[src/rtl/sync_glitch_filter_pkg.sv]
// Shared helpers for the multi-channel synchronising glitch filter.
package sync_glitch_filter_pkg;

  function automatic int unsigned filt_cnt_width(input int unsigned filter_cycles);
    return $clog2(filter_cycles + 1);
  endfunction

  // All-ones value for a counter of width w (w < 64).
  function automatic longint unsigned glitch_sat_max(input int unsigned w);
    return (64'd1 << w) - 64'd1;
  endfunction

endpackage

[src/rtl/sync_glitch_filter_bit.sv]
// One channel: synchroniser chain, stability qualifier, level and edge outputs.
module sync_glitch_filter_bit
  import sync_glitch_filter_pkg::*;
#(
  parameter int unsigned SYNC_STAGES   = 3,
  parameter int unsigned FILTER_CYCLES = 4
) (
  input  logic i_clk,
  input  logic i_rst_n,
  input  logic i_d,
  input  logic i_bypass,
  output logic o_q,
  output logic o_rise,
  output logic o_fall,
  output logic o_abort
);

  localparam int unsigned CNT_W = filt_cnt_width(FILTER_CYCLES);
  localparam logic [CNT_W-1:0] CNT_LAST = CNT_W'(FILTER_CYCLES - 1);

  logic [SYNC_STAGES-1:0] sync_q, sync_d;
  logic [CNT_W-1:0]       cnt_q, cnt_d;
  logic                   q_q, q_d;
  logic                   rise_q, rise_d;
  logic                   fall_q, fall_d;
  logic                   s;
  logic                   abort;

  assign sync_d = {sync_q[SYNC_STAGES-2:0], i_d};
  assign s      = sync_q[SYNC_STAGES-1];

  always_comb begin
    q_d    = q_q;
    cnt_d  = cnt_q;
    rise_d = 1'b0;
    fall_d = 1'b0;
    abort  = 1'b0;
    if (i_bypass) begin
      cnt_d = '0;
      if (s != q_q) begin
        q_d    = s;
        rise_d = s;
        fall_d = ~s;
      end
    end else if (s == q_q) begin
      cnt_d = '0;
      abort = (cnt_q != '0);
    end else if (cnt_q == CNT_LAST) begin
      q_d    = s;
      cnt_d  = '0;
      rise_d = s;
      fall_d = ~s;
    end else begin
      cnt_d = cnt_q + CNT_W'(1);
    end
  end

  always_ff @(posedge i_clk) begin
    if (!i_rst_n) begin
      sync_q <= '0;
      cnt_q  <= '0;
      q_q    <= 1'b0;
      rise_q <= 1'b0;
      fall_q <= 1'b0;
    end else begin
      sync_q <= sync_d;
      cnt_q  <= cnt_d;
      q_q    <= q_d;
      rise_q <= rise_d;
      fall_q <= fall_d;
    end
  end

  assign o_q     = q_q;
  assign o_rise  = rise_q;
  assign o_fall  = fall_q;
  // Consumed by the same edge's glitch-counter update, never leaves the block.
  assign o_abort = abort;

endmodule

[src/rtl/sync_glitch_filter_n_ch.sv]
// WIDTH independent filtered channels plus a shared saturating glitch counter.
module sync_glitch_filter_n_ch
  import sync_glitch_filter_pkg::*;
#(
  parameter int unsigned WIDTH         = 4,
  parameter int unsigned SYNC_STAGES   = 3,
  parameter int unsigned FILTER_CYCLES = 4,
  parameter int unsigned GLITCH_CNT_W  = 8
) (
  input  logic                    i_clk,
  input  logic                    i_rst_n,
  input  logic [WIDTH-1:0]        i_d,
  input  logic                    i_bypass,
  input  logic                    i_glitch_clr,
  output logic [WIDTH-1:0]        o_q,
  output logic [WIDTH-1:0]        o_rise,
  output logic [WIDTH-1:0]        o_fall,
  output logic [GLITCH_CNT_W-1:0] o_glitch_cnt
);

  localparam logic [GLITCH_CNT_W-1:0] GCNT_MAX =
    GLITCH_CNT_W'(glitch_sat_max(GLITCH_CNT_W));

  logic [WIDTH-1:0]        abort;
  logic [GLITCH_CNT_W-1:0] gcnt_q, gcnt_d;

  for (genvar b = 0; b < WIDTH; b++) begin : g_ch
    sync_glitch_filter_bit #(
      .SYNC_STAGES  (SYNC_STAGES),
      .FILTER_CYCLES(FILTER_CYCLES)
    ) u_bit (
      .i_clk   (i_clk),
      .i_rst_n (i_rst_n),
      .i_d     (i_d[b]),
      .i_bypass(i_bypass),
      .o_q     (o_q[b]),
      .o_rise  (o_rise[b]),
      .o_fall  (o_fall[b]),
      .o_abort (abort[b])
    );
  end

  always_comb begin
    gcnt_d = gcnt_q;
    if (i_glitch_clr) begin
      gcnt_d = '0;
    end else if ((|abort) && (gcnt_q != GCNT_MAX)) begin
      gcnt_d = gcnt_q + GLITCH_CNT_W'(1);
    end
  end

  always_ff @(posedge i_clk) begin
    if (!i_rst_n) begin
      gcnt_q <= '0;
    end else begin
      gcnt_q <= gcnt_d;
    end
  end

  assign o_glitch_cnt = gcnt_q;

endmodule
[config.mk]
export PLATFORM = asap7
export DESIGN_NAME = sync_glitch_filter_n_ch
export DESIGN_NICKNAME = d
export VERILOG_FILES = /design/src/rtl/sync_glitch_filter_pkg.sv /design/src/rtl/sync_glitch_filter_bit.sv /design/src/rtl/sync_glitch_filter_n_ch.sv
export SDC_FILE = /design/constraint.sdc
export NUM_CORES = 1
export LEC_CHECK = 0
export BUFFER_PORTS_ARGS = -buffer_cell BUFx4_ASAP7_75t_R
export CORE_UTILIZATION = 51
export CORNER = BC
export CTS_CLUSTER_SIZE = 30
export DETAILED_ROUTE_END_ITERATION = 8
export GPL_ROUTABILITY_DRIVEN = 0
export MAX_ROUTING_LAYER = M5
export PLACE_DENSITY = 0.77
export SYNTH_ARGS = -nofsm -noshare
export SYNTH_HDL_FRONTEND = slang
export SYNTH_SLANG_ARGS = --single-unit
[constraint.sdc]
# times in ps, capacitances in fF
create_clock -name i_clk -period 180 [get_ports i_clk]
set_input_delay 18 -clock i_clk [delete_from_list [all_inputs] [get_ports i_clk]]
set_output_delay 18 -clock i_clk [all_outputs]
set_load 10 [all_outputs]
==> results of run 1 <==
-- metal layers --
layer	share of wire [%]	vias to the layer above	wire length, um	global-route usage (%)
M7	0	-	0	-
M6	0	0	0	-
M5	4.0	0	14	1.93
M4	6.8	17	24	2.57
M3	49	53	175	12.0
M2	40	824	140	11.1
M1	-	695	-	-
-- repair_timing --
action	in CTS	in global routing
setup buffers	1	0
gates cloned	1	0
endpoints found under the hold margin	4	0
pin swaps	3	0
hold buffers	4	0
endpoints found under the setup margin	6	6
-- power breakdown --
part / leakage [nW] / switching [W] / internal, W
sequential: 7.21 / 0.00000406 / 0.000375
combinational: 13.6 / 0.0000400 / 0.0000354
clock: 0.805 / 0.000117 / 0.000132
-- logic make-up after synthesis --
logic type	share of synthesized area [%]
AO/OA/AOI/OAI	9.78
AND/OR/NAND/NOR	23.7
buffers and inverters	11.8
flip-flops	49.7
XOR/XNOR	4.97
-- cell usage in the layout (no fill, tap or decap), drive strengths merged, types with 3 or more instances in the layout --
cell type   n
AND2       19
AND3       14
AND4       10
AO21        7
AOI21       3
BUF        60
DFFHQN     44
INV        40
NAND2       6
NOR2        4
OA211       9
OR2         3
XOR2        8
-- worst reg2reg max path, stage delays in order, from the launching register on --
cell and delay [ps]:
DFFHQNx1 42, OR5x1 38, OR4x1 26, OA211x2 39
NAND3x2 18, AND3x2 21
-- state kept, by name (all words and copies together) (netlist names) --
register and cells:
g_ch.u_bit.cnt_q 12, g_ch.u_bit.sync_q 12, o_glitch_cnt 8, g_ch.u_bit.o_fall 4, g_ch.u_bit.o_q 4, g_ch.u_bit.o_rise 4
-- cell type report --
| type | instances | area (um2) | area share, % |
|---|---|---|---|
| tap | 52 | 1.52 | 4.73 |
| inverter | 40 | 1.79 | 5.59 |
| sequential | 44 | 12.8 | 40.0 |
| multi-input combinational | 95 | 10.0 | 31.3 |
| timing repair buffer | 52 | 4.88 | 15.2 |
| clock buffer | 8 | 0.991 | 3.09 |
-- worst paths after layout --
check                     startpoint  cells after the start                       to
max                  o_glitch_cnt[0]                      5          o_glitch_cnt[3]
min reg2reg  g_ch[1].u_bit.sync_q[0]                      2  g_ch[1].u_bit.sync_q[1]
max reg2reg          o_glitch_cnt[0]                      5          o_glitch_cnt[3]
min                          i_rst_n                      2     g_ch[0].u_bit.o_fall
-- metrics by stage --
step / util (%) / setup TNS (ps) / hold slack, ps
final: 64.6 / -26.9 / 2.84
after global routing: 64.6 / -56.9 / 2.86
after CTS: 64.6 / -23.5 / 3.43
after detailed placement: 61.6 / -74.4 / 37.6
after global placement: 61.6 / -57.6 / 37.5
after floorplan: - / -70.6 / 20.2
==> flow_metrics.py, run 1 <==
metrics = {
    "worst_setup_path": {
        "required_ps": 214,
        "critPathLaunchType": "flop",
        "crit_family": "simple AND/OR/NAND/NOR gates",
        "crit_slowest_cell": "DFFHQNx1",
        "cpPeakStageDelay_ps": 42,
        "crit_buf_inv": 0,
        "cp_cell_sequence": "OR5x1 -> OR4x1 -> OA211x2 -> NAND3x2 -> AND3x2",
        "arrival_ps": 223,
        "endpoint_kind": "flop",
        "path_max_fanout": 6,
        "critical_path_class": "flop to flop",
        "r2r_setup_slack_ps": -8,
    },
    "routing": {
        "routed_via_density": 5.46,
        "num_vias": 1589,
        "wl_per_cell_um": 1.22,
        "wl_um": 354,
        "route.detailed.drc": 0,
        "drtIter0Drc": 17,
        "ant_nets": 0,
        "drt_first_pass_iters": 3,
    },
    "clock_tree": {
        "cts_max_path_buffers": 2,
        "htreeDepth": 2,
        "cts_tree": "done",
        "cts-resized-gates": 0,
        "clock-sinks": 44,
        "path_clk_slew_ps": 29,
        "root_buffer": "BUFx2",
        "clk_latency_ps": 39,
        "numCtsBuffers": 5,
    },
    "layout": {
        "drive_gt1_share_pct": 43.5,
        "area_delta_synth_final_pct": 24.3,
        "stdcell_count": 291,
        "final_cell_area_um2": 32.1,
        "n_antenna_cell": 0,
        "layout.nets": 246,
        "fillers": 262,
    },
    "place": {
        "placed_cell_area_um2": 30.6,
        "post-dp-hpwl_um": 267,
        "dp_cells": 277,
        "pre_cts_slack_ps": -16.9,
        "io_buffers": 27,
    },
    "die": {
        "die_x_um": 9.11,
        "initial_core_util_pct": 51.9,
        "core_area_um2": 49.7,
        "die_h_um": 9.11,
        "pin_count": 28,
        "row_count": 26,
        "die-area_um2": 83.0,
    },
    "global_routing": {
        "grt-ovfl-total": 0,
        "grt_pass1_wl_um": 592,
        "first_global_vias": 1534,
        "grtUsageTotal_pct": 7.39,
        "grt_max_degree": 19,
    },
    "sta": {
        "setup_viol": 5,
        "clock-skew-final_ps": 3.19,
        "period_share_pct": 104,
        "hold_viol": 0,
        "fmax_mhz": 5320,
        "setup_ws_ps": -8.06,
        "slew_headroom_pct": 89.8,
        "slew_violations": 0,
        "min_period_ps": 188,
        "rsz0062_at_grt": "true",
        "worst_pin_slew_ps": 32.6,
    },
    "logic_synthesis": {
        "synth_ff_type": "DFFHQNx1",
        "yosys.area.top_type": "DFFHQNx1",
        "synth_common_cells": "DFFHQNx1, INVx1, AND2x2",
        "synth_cell_type_count": 24,
        "synth.top_cell.area_share_pct": 49.7,
        "syn_inst": 194,
        "yosysMostFrequentCell": "DFFHQNx1",
        "seq_area_frac_synth_pct": 49.7,
        "synth_fp_nets": 202,
        "synthTopCellsByArea": "DFFHQNx1, INVx1, AND2x2, XOR2x2, BUFx2",
        "ys_ff_latch": 44,
        "yosys_warnings": 1,
        "synth_area_um2": 25.8,
        "async_flop_share_pct": 0,
        "avgSynthCellArea_um2": 0.133,
    },
    "power": {
        "p_leak_nw": 21.6,
        "power_w": 0.000703,
        "worst_ir_drop_vdd_mv": 5.53,
        "power_density_nw_per_um2": 21900,
    },
    "min_path": {
        "min_path_type": "input pin to flop",
    },
    "outcome": {
        "status": "finished, violations left",
        "violations": "negative setup slack",
    },
    "run": {
        "maxCapViolations": 0,
    },
}
(Power assumes the default switching activity.)
==> run 2: changes to the inputs <==
--- a/config.mk
+++ b/config.mk
@@ -14,3 +14,3 @@
 export MAX_ROUTING_LAYER = M5
-export PLACE_DENSITY = 0.77
+export PLACE_DENSITY = 0.75
 export SYNTH_ARGS = -nofsm -noshare
--- a/constraint.sdc
+++ b/constraint.sdc
@@ -4,2 +4,2 @@
 set_output_delay 18 -clock i_clk [all_outputs]
-set_load 10 [all_outputs]
+set_load 0.5 [all_outputs]
==> run 2 against run 1 <==
The flow still finishes with violations (negative setup slack); global-route usage is 0.54 points higher; largest power group unchanged; clock skew hardly changed; flip-flop and latch count stayed put; register-to-register slack hardly changed.
==> flow_metrics.py, run 2 (synthesis gave the netlist of run 1 again) <==
metrics = {
    "min_path": {
        "min_path_type": "input pin to flop",
        "hold_start": "i_bypass",
        "min_to": "o_glitch_cnt[7]",
        "hold_path_depth": 3,
    },
    "routing": {
        "wl_um": 365,
        "drtIter0Drc": 29,
        "routed_via_density": 5.65,
        "route.detailed.drc": 0,
        "ant_nets": 0,
        "num_vias": 1651,
        "wl_per_cell_um": 1.25,
        "drt_first_pass_iters": 3,
    },
    "die": {
        "core_area_um2": 49.7,
        "row_count": 26,
        "die_h_um": 9.11,
        "die_x_um": 9.11,
        "die-area_um2": 83.0,
        "pin_count": 28,
        "initial_core_util_pct": 51.9,
    },
    "clock_tree": {
        "htreeDepth": 2,
        "clock-sinks": 44,
        "cts_tree": "done",
        "cts-resized-gates": 0,
        "numCtsBuffers": 5,
        "path_clk_slew_ps": 27,
        "root_buffer": "BUFx2",
        "cts_max_path_buffers": 2,
        "clk_latency_ps": 39,
    },
    "power": {
        "p_leak_nw": 21.6,
        "worst_ir_drop_vdd_mv": 4.77,
        "power_density_nw_per_um2": 19400,
    },
    "global_routing": {
        "grt_pass1_wl_um": 627,
        "grt_max_degree": 29,
        "grtUsageTotal_pct": 7.93,
        "grt-ovfl-total": 0,
        "first_global_vias": 1557,
    },
    "worst_setup_path": {
        "r2r_setup_slack_ps": -9,
        "critPathLaunchType": "flop",
        "ff2ff_path_depth": 5,
        "arrival_ps": 223,
        "required_ps": 214,
        "worstReg2RegEnd": "o_glitch_cnt[3]",
        "critical_path_class": "flop to flop",
        "endpoint_kind": "flop",
        "path_max_fanout": 6,
        "r2r_start": "o_glitch_cnt[1]",
    },
    "sta": {
        "setup_viol": 5,
        "slew_headroom_pct": 87.9,
        "whs_ps": 5.29,
        "clock-skew-final_ps": 3.16,
        "rsz0062_at_grt": "true",
        "min_period_ps": 189,
        "hold_viol": 0,
        "setup_ws_ps": -8.80,
        "fmax_mhz": 5300,
        "period_share_pct": 105,
        "slew_violations": 0,
        "worst_pin_slew_ps": 38.6,
    },
    "layout": {
        "final_cell_area_um2": 31.8,
        "drive_gt1_share_pct": 43.8,
        "layout.nets": 248,
        "final_cell_mix": "DFFHQNx1, INVx1, BUFx4",
        "fin_util_pct": 64.1,
        "fillers": 267,
        "area_delta_synth_final_pct": 23.5,
        "n_antenna_cell": 0,
        "layout_commonest_cell": "DFFHQNx1",
    },
    "outcome": {
        "violations": "negative setup slack",
        "status": "finished, violations left",
    },
    "place": {
        "placed_cell_area_um2": 30.7,
        "post-dp-hpwl_um": 274,
        "io_buffers": 27,
    },
    "run": {
        "maxCapViolations": 0,
    },
}
run 2: cell types whose count changed in the layout (fill, tap and decap cells not counted), sizes merged:
cell,delta
BUF,+1
run 2: worst max path at each step:
stage | startpoint | end | slack, ps | cells past startpoint
after detailed placement | o_glitch_cnt[1] | o_glitch_cnt[3] | -19 | 5
after floorplan | o_glitch_cnt[0] | o_glitch_cnt[3] | -16 | 6
after global placement | o_glitch_cnt[1] | o_glitch_cnt[3] | -17 | 5
after CTS | o_glitch_cnt[1] | o_glitch_cnt[3] | -7 | 5
final | o_glitch_cnt[1] | o_glitch_cnt[3] | -9 | 5
after global routing | o_glitch_cnt[1] | o_glitch_cnt[3] | -12 | 5
run 2: through the flow:
stage               worst slack, ps  std cells  power, W  setup TNS [ps]
finish                        -8.80        292  0.000618           -27.1
global route                  -12.3        292  0.000635           -49.1
CTS                           -6.92        292  0.000622           -19.9
detailed placement            -18.6        278  0.000455           -80.8
global placement              -17.3        278  0.000455           -73.2
floorplan                     -16.0        194  0.000438           -67.1
run 2: worst max-delay path, cell delays in order, from the launching register on:
cell and delay [ps]:
DFFHQNx1 41, OR5x1 38, OR4x1 27, OA211x2 39, NAND3x2 17, AND3x2 21
run 2: where the power goes:
group | internal, W | switching, W
clock | 0.0000644 | 0.000111
sequential | 0.000374 | 0.00000400
combinational | 0.0000352 | 0.0000296
total | 0.000474 | 0.000144
run 2: repair_timing:
item | in CTS | in global routing
gates cloned | 1 | 0
pin swaps | 5 | 1
hold buffers | 4 | 0
endpoints found under the setup margin | 6 | 6
hold endpoints to repair | 4 | 0
setup buffers | 2 | 0
run 2: routing by layer:
layer  wire length [um]  part of all wire, %  GRT usage, %
M7                    0                    0             -
M6                    0                    0             -
M5                   14                  3.8          2.36
M4                   32                  8.8          2.98
M3                  177                   48          12.3
M2                  141                   39          12.1
run 2: area by class of cell:
type	count	area (um2)	area share [%]
repair buffers	54	5.06	15.9
inverters	40	1.79	5.63
multi-input cells	95	10.0	31.5
well taps	52	1.52	4.76
flip-flops and latches	44	12.8	40.3
clock buffers	7	0.598	1.88
==> run 3: changes to the inputs <==
PLACE_DENSITY = 0.79   (was 0.75)
clock period = 170 ps   (was 180 ps; I/O delays follow)
==> run 3 against run 2 <==
The flow still finishes with violations (negative setup slack); setup slack worse by 9.5 ps; utilization increased by 3.1 points; clock skew rose by 1.1 ps; cell count up 5.1%; combinational power rose by 17%; critical path depth is the same; die area stayed put; sequential power increased by 6.1%.
==> flow_metrics.py, run 3 (synthesis gave the netlist of run 1 again) <==
metrics = {
    "worst_setup_path": {
        "cpPeakStageDelay_ps": 42,
        "crit_slowest_cell": "DFFHQNx1",
        "arrival_ps": 224,
        "critical_path_class": "flop to flop",
        "required_ps": 205,
        "crit_family": "simple AND/OR/NAND/NOR gates",
        "endpoint_kind": "flop",
        "critPathLaunchType": "flop",
        "crit_buf_inv": 0,
        "path_max_fanout": 6,
        "cp_cell_sequence": "OR5x1 -> OR4x1 -> OA211x2 -> NAND3x2 -> AND3x2",
    },
    "die": {
        "pin_count": 28,
        "die_h_um": 9.11,
        "die_x_um": 9.11,
        "die-area_um2": 83.0,
        "core_area_um2": 49.7,
        "row_count": 26,
        "initial_core_util_pct": 51.9,
    },
    "routing": {
        "ant_nets": 0,
        "drtIter0Drc": 8,
        "num_vias": 1694,
        "wl_um": 389,
        "drt_first_pass_iters": 2,
        "wl_per_cell_um": 1.27,
        "routed-wl-m3_um": 198,
        "route.detailed.drc": 0,
        "routed_via_density": 5.52,
        "wl_m2_um": 146,
        "m4_length_um": 27,
    },
    "sta": {
        "hold_viol": 0,
        "whs_ps": 2.52,
        "slew_headroom_pct": 89.7,
        "min_period_ps": 188,
        "period_share_pct": 111,
        "setup_ws_ps": -18.3,
        "slew_violations": 0,
        "worst_pin_slew_ps": 33.1,
        "rsz0062_at_grt": "true",
        "clock-skew-final_ps": 4.21,
        "setup_viol": 7,
        "fmax_mhz": 5310,
    },
    "clock_tree": {
        "cts_tree": "done",
        "htreeDepth": 2,
        "clk_latency_ps": 41,
        "root_buffer": "BUFx2",
        "cts_max_path_buffers": 2,
        "path_clk_slew_ps": 29,
        "numCtsBuffers": 5,
        "clock-sinks": 44,
    },
    "power": {
        "worst_ir_drop_vdd_mv": 5.23,
        "comb_power_share_pct": 10.4,
        "p_clk_share_pct": 35.0,
        "intPower_w": 0.000565,
        "p_sw_share_pct": 23.1,
        "power.switching_w": 0.000170,
        "p_leak_nw": 23.4,
        "power_density_nw_per_um2": 22000,
        "pwr-share-seq_pct": 54.6,
    },
    "layout": {
        "fillers": 254,
        "regArea_um2": 12.8,
        "layout_commonest_cell": "DFFHQNx1",
        "drive_gt1_share_pct": 47.5,
        "n_antenna_cell": 0,
        "final_cell_mix": "DFFHQNx1, INVx1, BUFx3",
        "layout.nets": 262,
        "area_delta_synth_final_pct": 29.5,
        "multi_input_area_um2": 10.1,
        "fin_util_pct": 67.2,
    },
    "global_routing": {
        "grt-ovfl-total": 0,
        "grt_max_degree": 19,
        "grtUsageTotal_pct": 8.20,
        "first_global_vias": 1648,
        "grt_pass1_wl_um": 644,
    },
    "outcome": {
        "violations": "negative setup slack",
        "status": "finished, violations left",
    },
    "place": {
        "post-dp-hpwl_um": 276,
        "io_buffers": 27,
    },
    "min_path": {
        "min_path_type": "input pin to flop",
    },
    "run": {
        "maxCapViolations": 0,
    },
}
[run 3: cell types whose count changed in the layout (fill, tap and decap cells not counted), sizes merged]
cell,previous run,this run
BUF,61,75
INV,40,41
[run 3: routing by layer]
| metal | part of all wire (%) | GRT usage (%) |
|---|---|---|
| M7 | 0 | - |
| M6 | 0 | - |
| M5 | 4.4 | 2.95 |
| M3 | 51 | 12.9 |
| M4 | 6.9 | 3.13 |
| M2 | 38 | 11.9 |
[run 3: metrics by stage]
| stage | total power (W) | cells | setup WS [ps] | cell area, um2 | TNS [ps] |
|---|---|---|---|---|---|
| finish | 0.000734 | 307 | -18.3 | 33.4 | -87.0 |
| global route | 0.000749 | 307 | -23.5 | 33.4 | -126 |
| CTS | 0.000732 | 301 | -16.9 | 32.9 | -78.0 |
| detailed placement | 0.000484 | 284 | -28.8 | 31.2 | -142 |
| global placement | 0.000483 | 284 | -27.2 | 31.2 | -133 |
| floorplan | 0.000463 | 194 | -26.0 | 25.8 | -127 |
[run 3: worst reg2reg max path, stage delays in order, from the launching register on]
cell	delay, ps
DFFHQNx1	42
OR5x1	38
OR4x1	27
OA211x2	39
NAND3x2	17
AND3x2	21
[run 3: what timing repair did]
action | 4_1_cts | 5_1_grt
endpoints found under the hold margin | 4 | 7
pin swaps | 6 | 3
setup buffers | 4 | 1
hold buffers | 4 | 5
gates cloned | 1 | 0
endpoints found under the setup margin | 7 | 8
gates resized for setup | 1 | 0
[run 3: path summary, 6_finish.rpt]
kind	startpoint	endpoint	slack, ps	cells past startpoint
max	o_glitch_cnt[1]	o_glitch_cnt[3]	-18	5
min	i_bypass	o_glitch_cnt[7]	3	3
max reg2reg	o_glitch_cnt[1]	o_glitch_cnt[3]	-18	5
min reg2reg	g_ch[2].u_bit.sync_q[1]	g_ch[2].u_bit.sync_q[2]	40	2
[run 3: area by class of cell]
class,instances,share of cell area (%)
clock buffer,7,2.49
clock inverter,1,0.306
inverter,40,5.37
multi-input combinational,95,30.3
sequential,44,38.4
tap,52,4.54
timing repair buffer,68,18.6
[run 3: power groups by stage]
stage	clock, W	combinational, W	sequential (W)
2_1_floorplan	0	0.0000457	0.000418
3_3_place_gp	0	0.0000671	0.000416
3_5_place_dp	0	0.0000677	0.000416
4_1_cts	0.000258	0.0000730	0.000401
5_1_grt	0.000269	0.0000789	0.000402
6_report	0.000257	0.0000760	0.000401
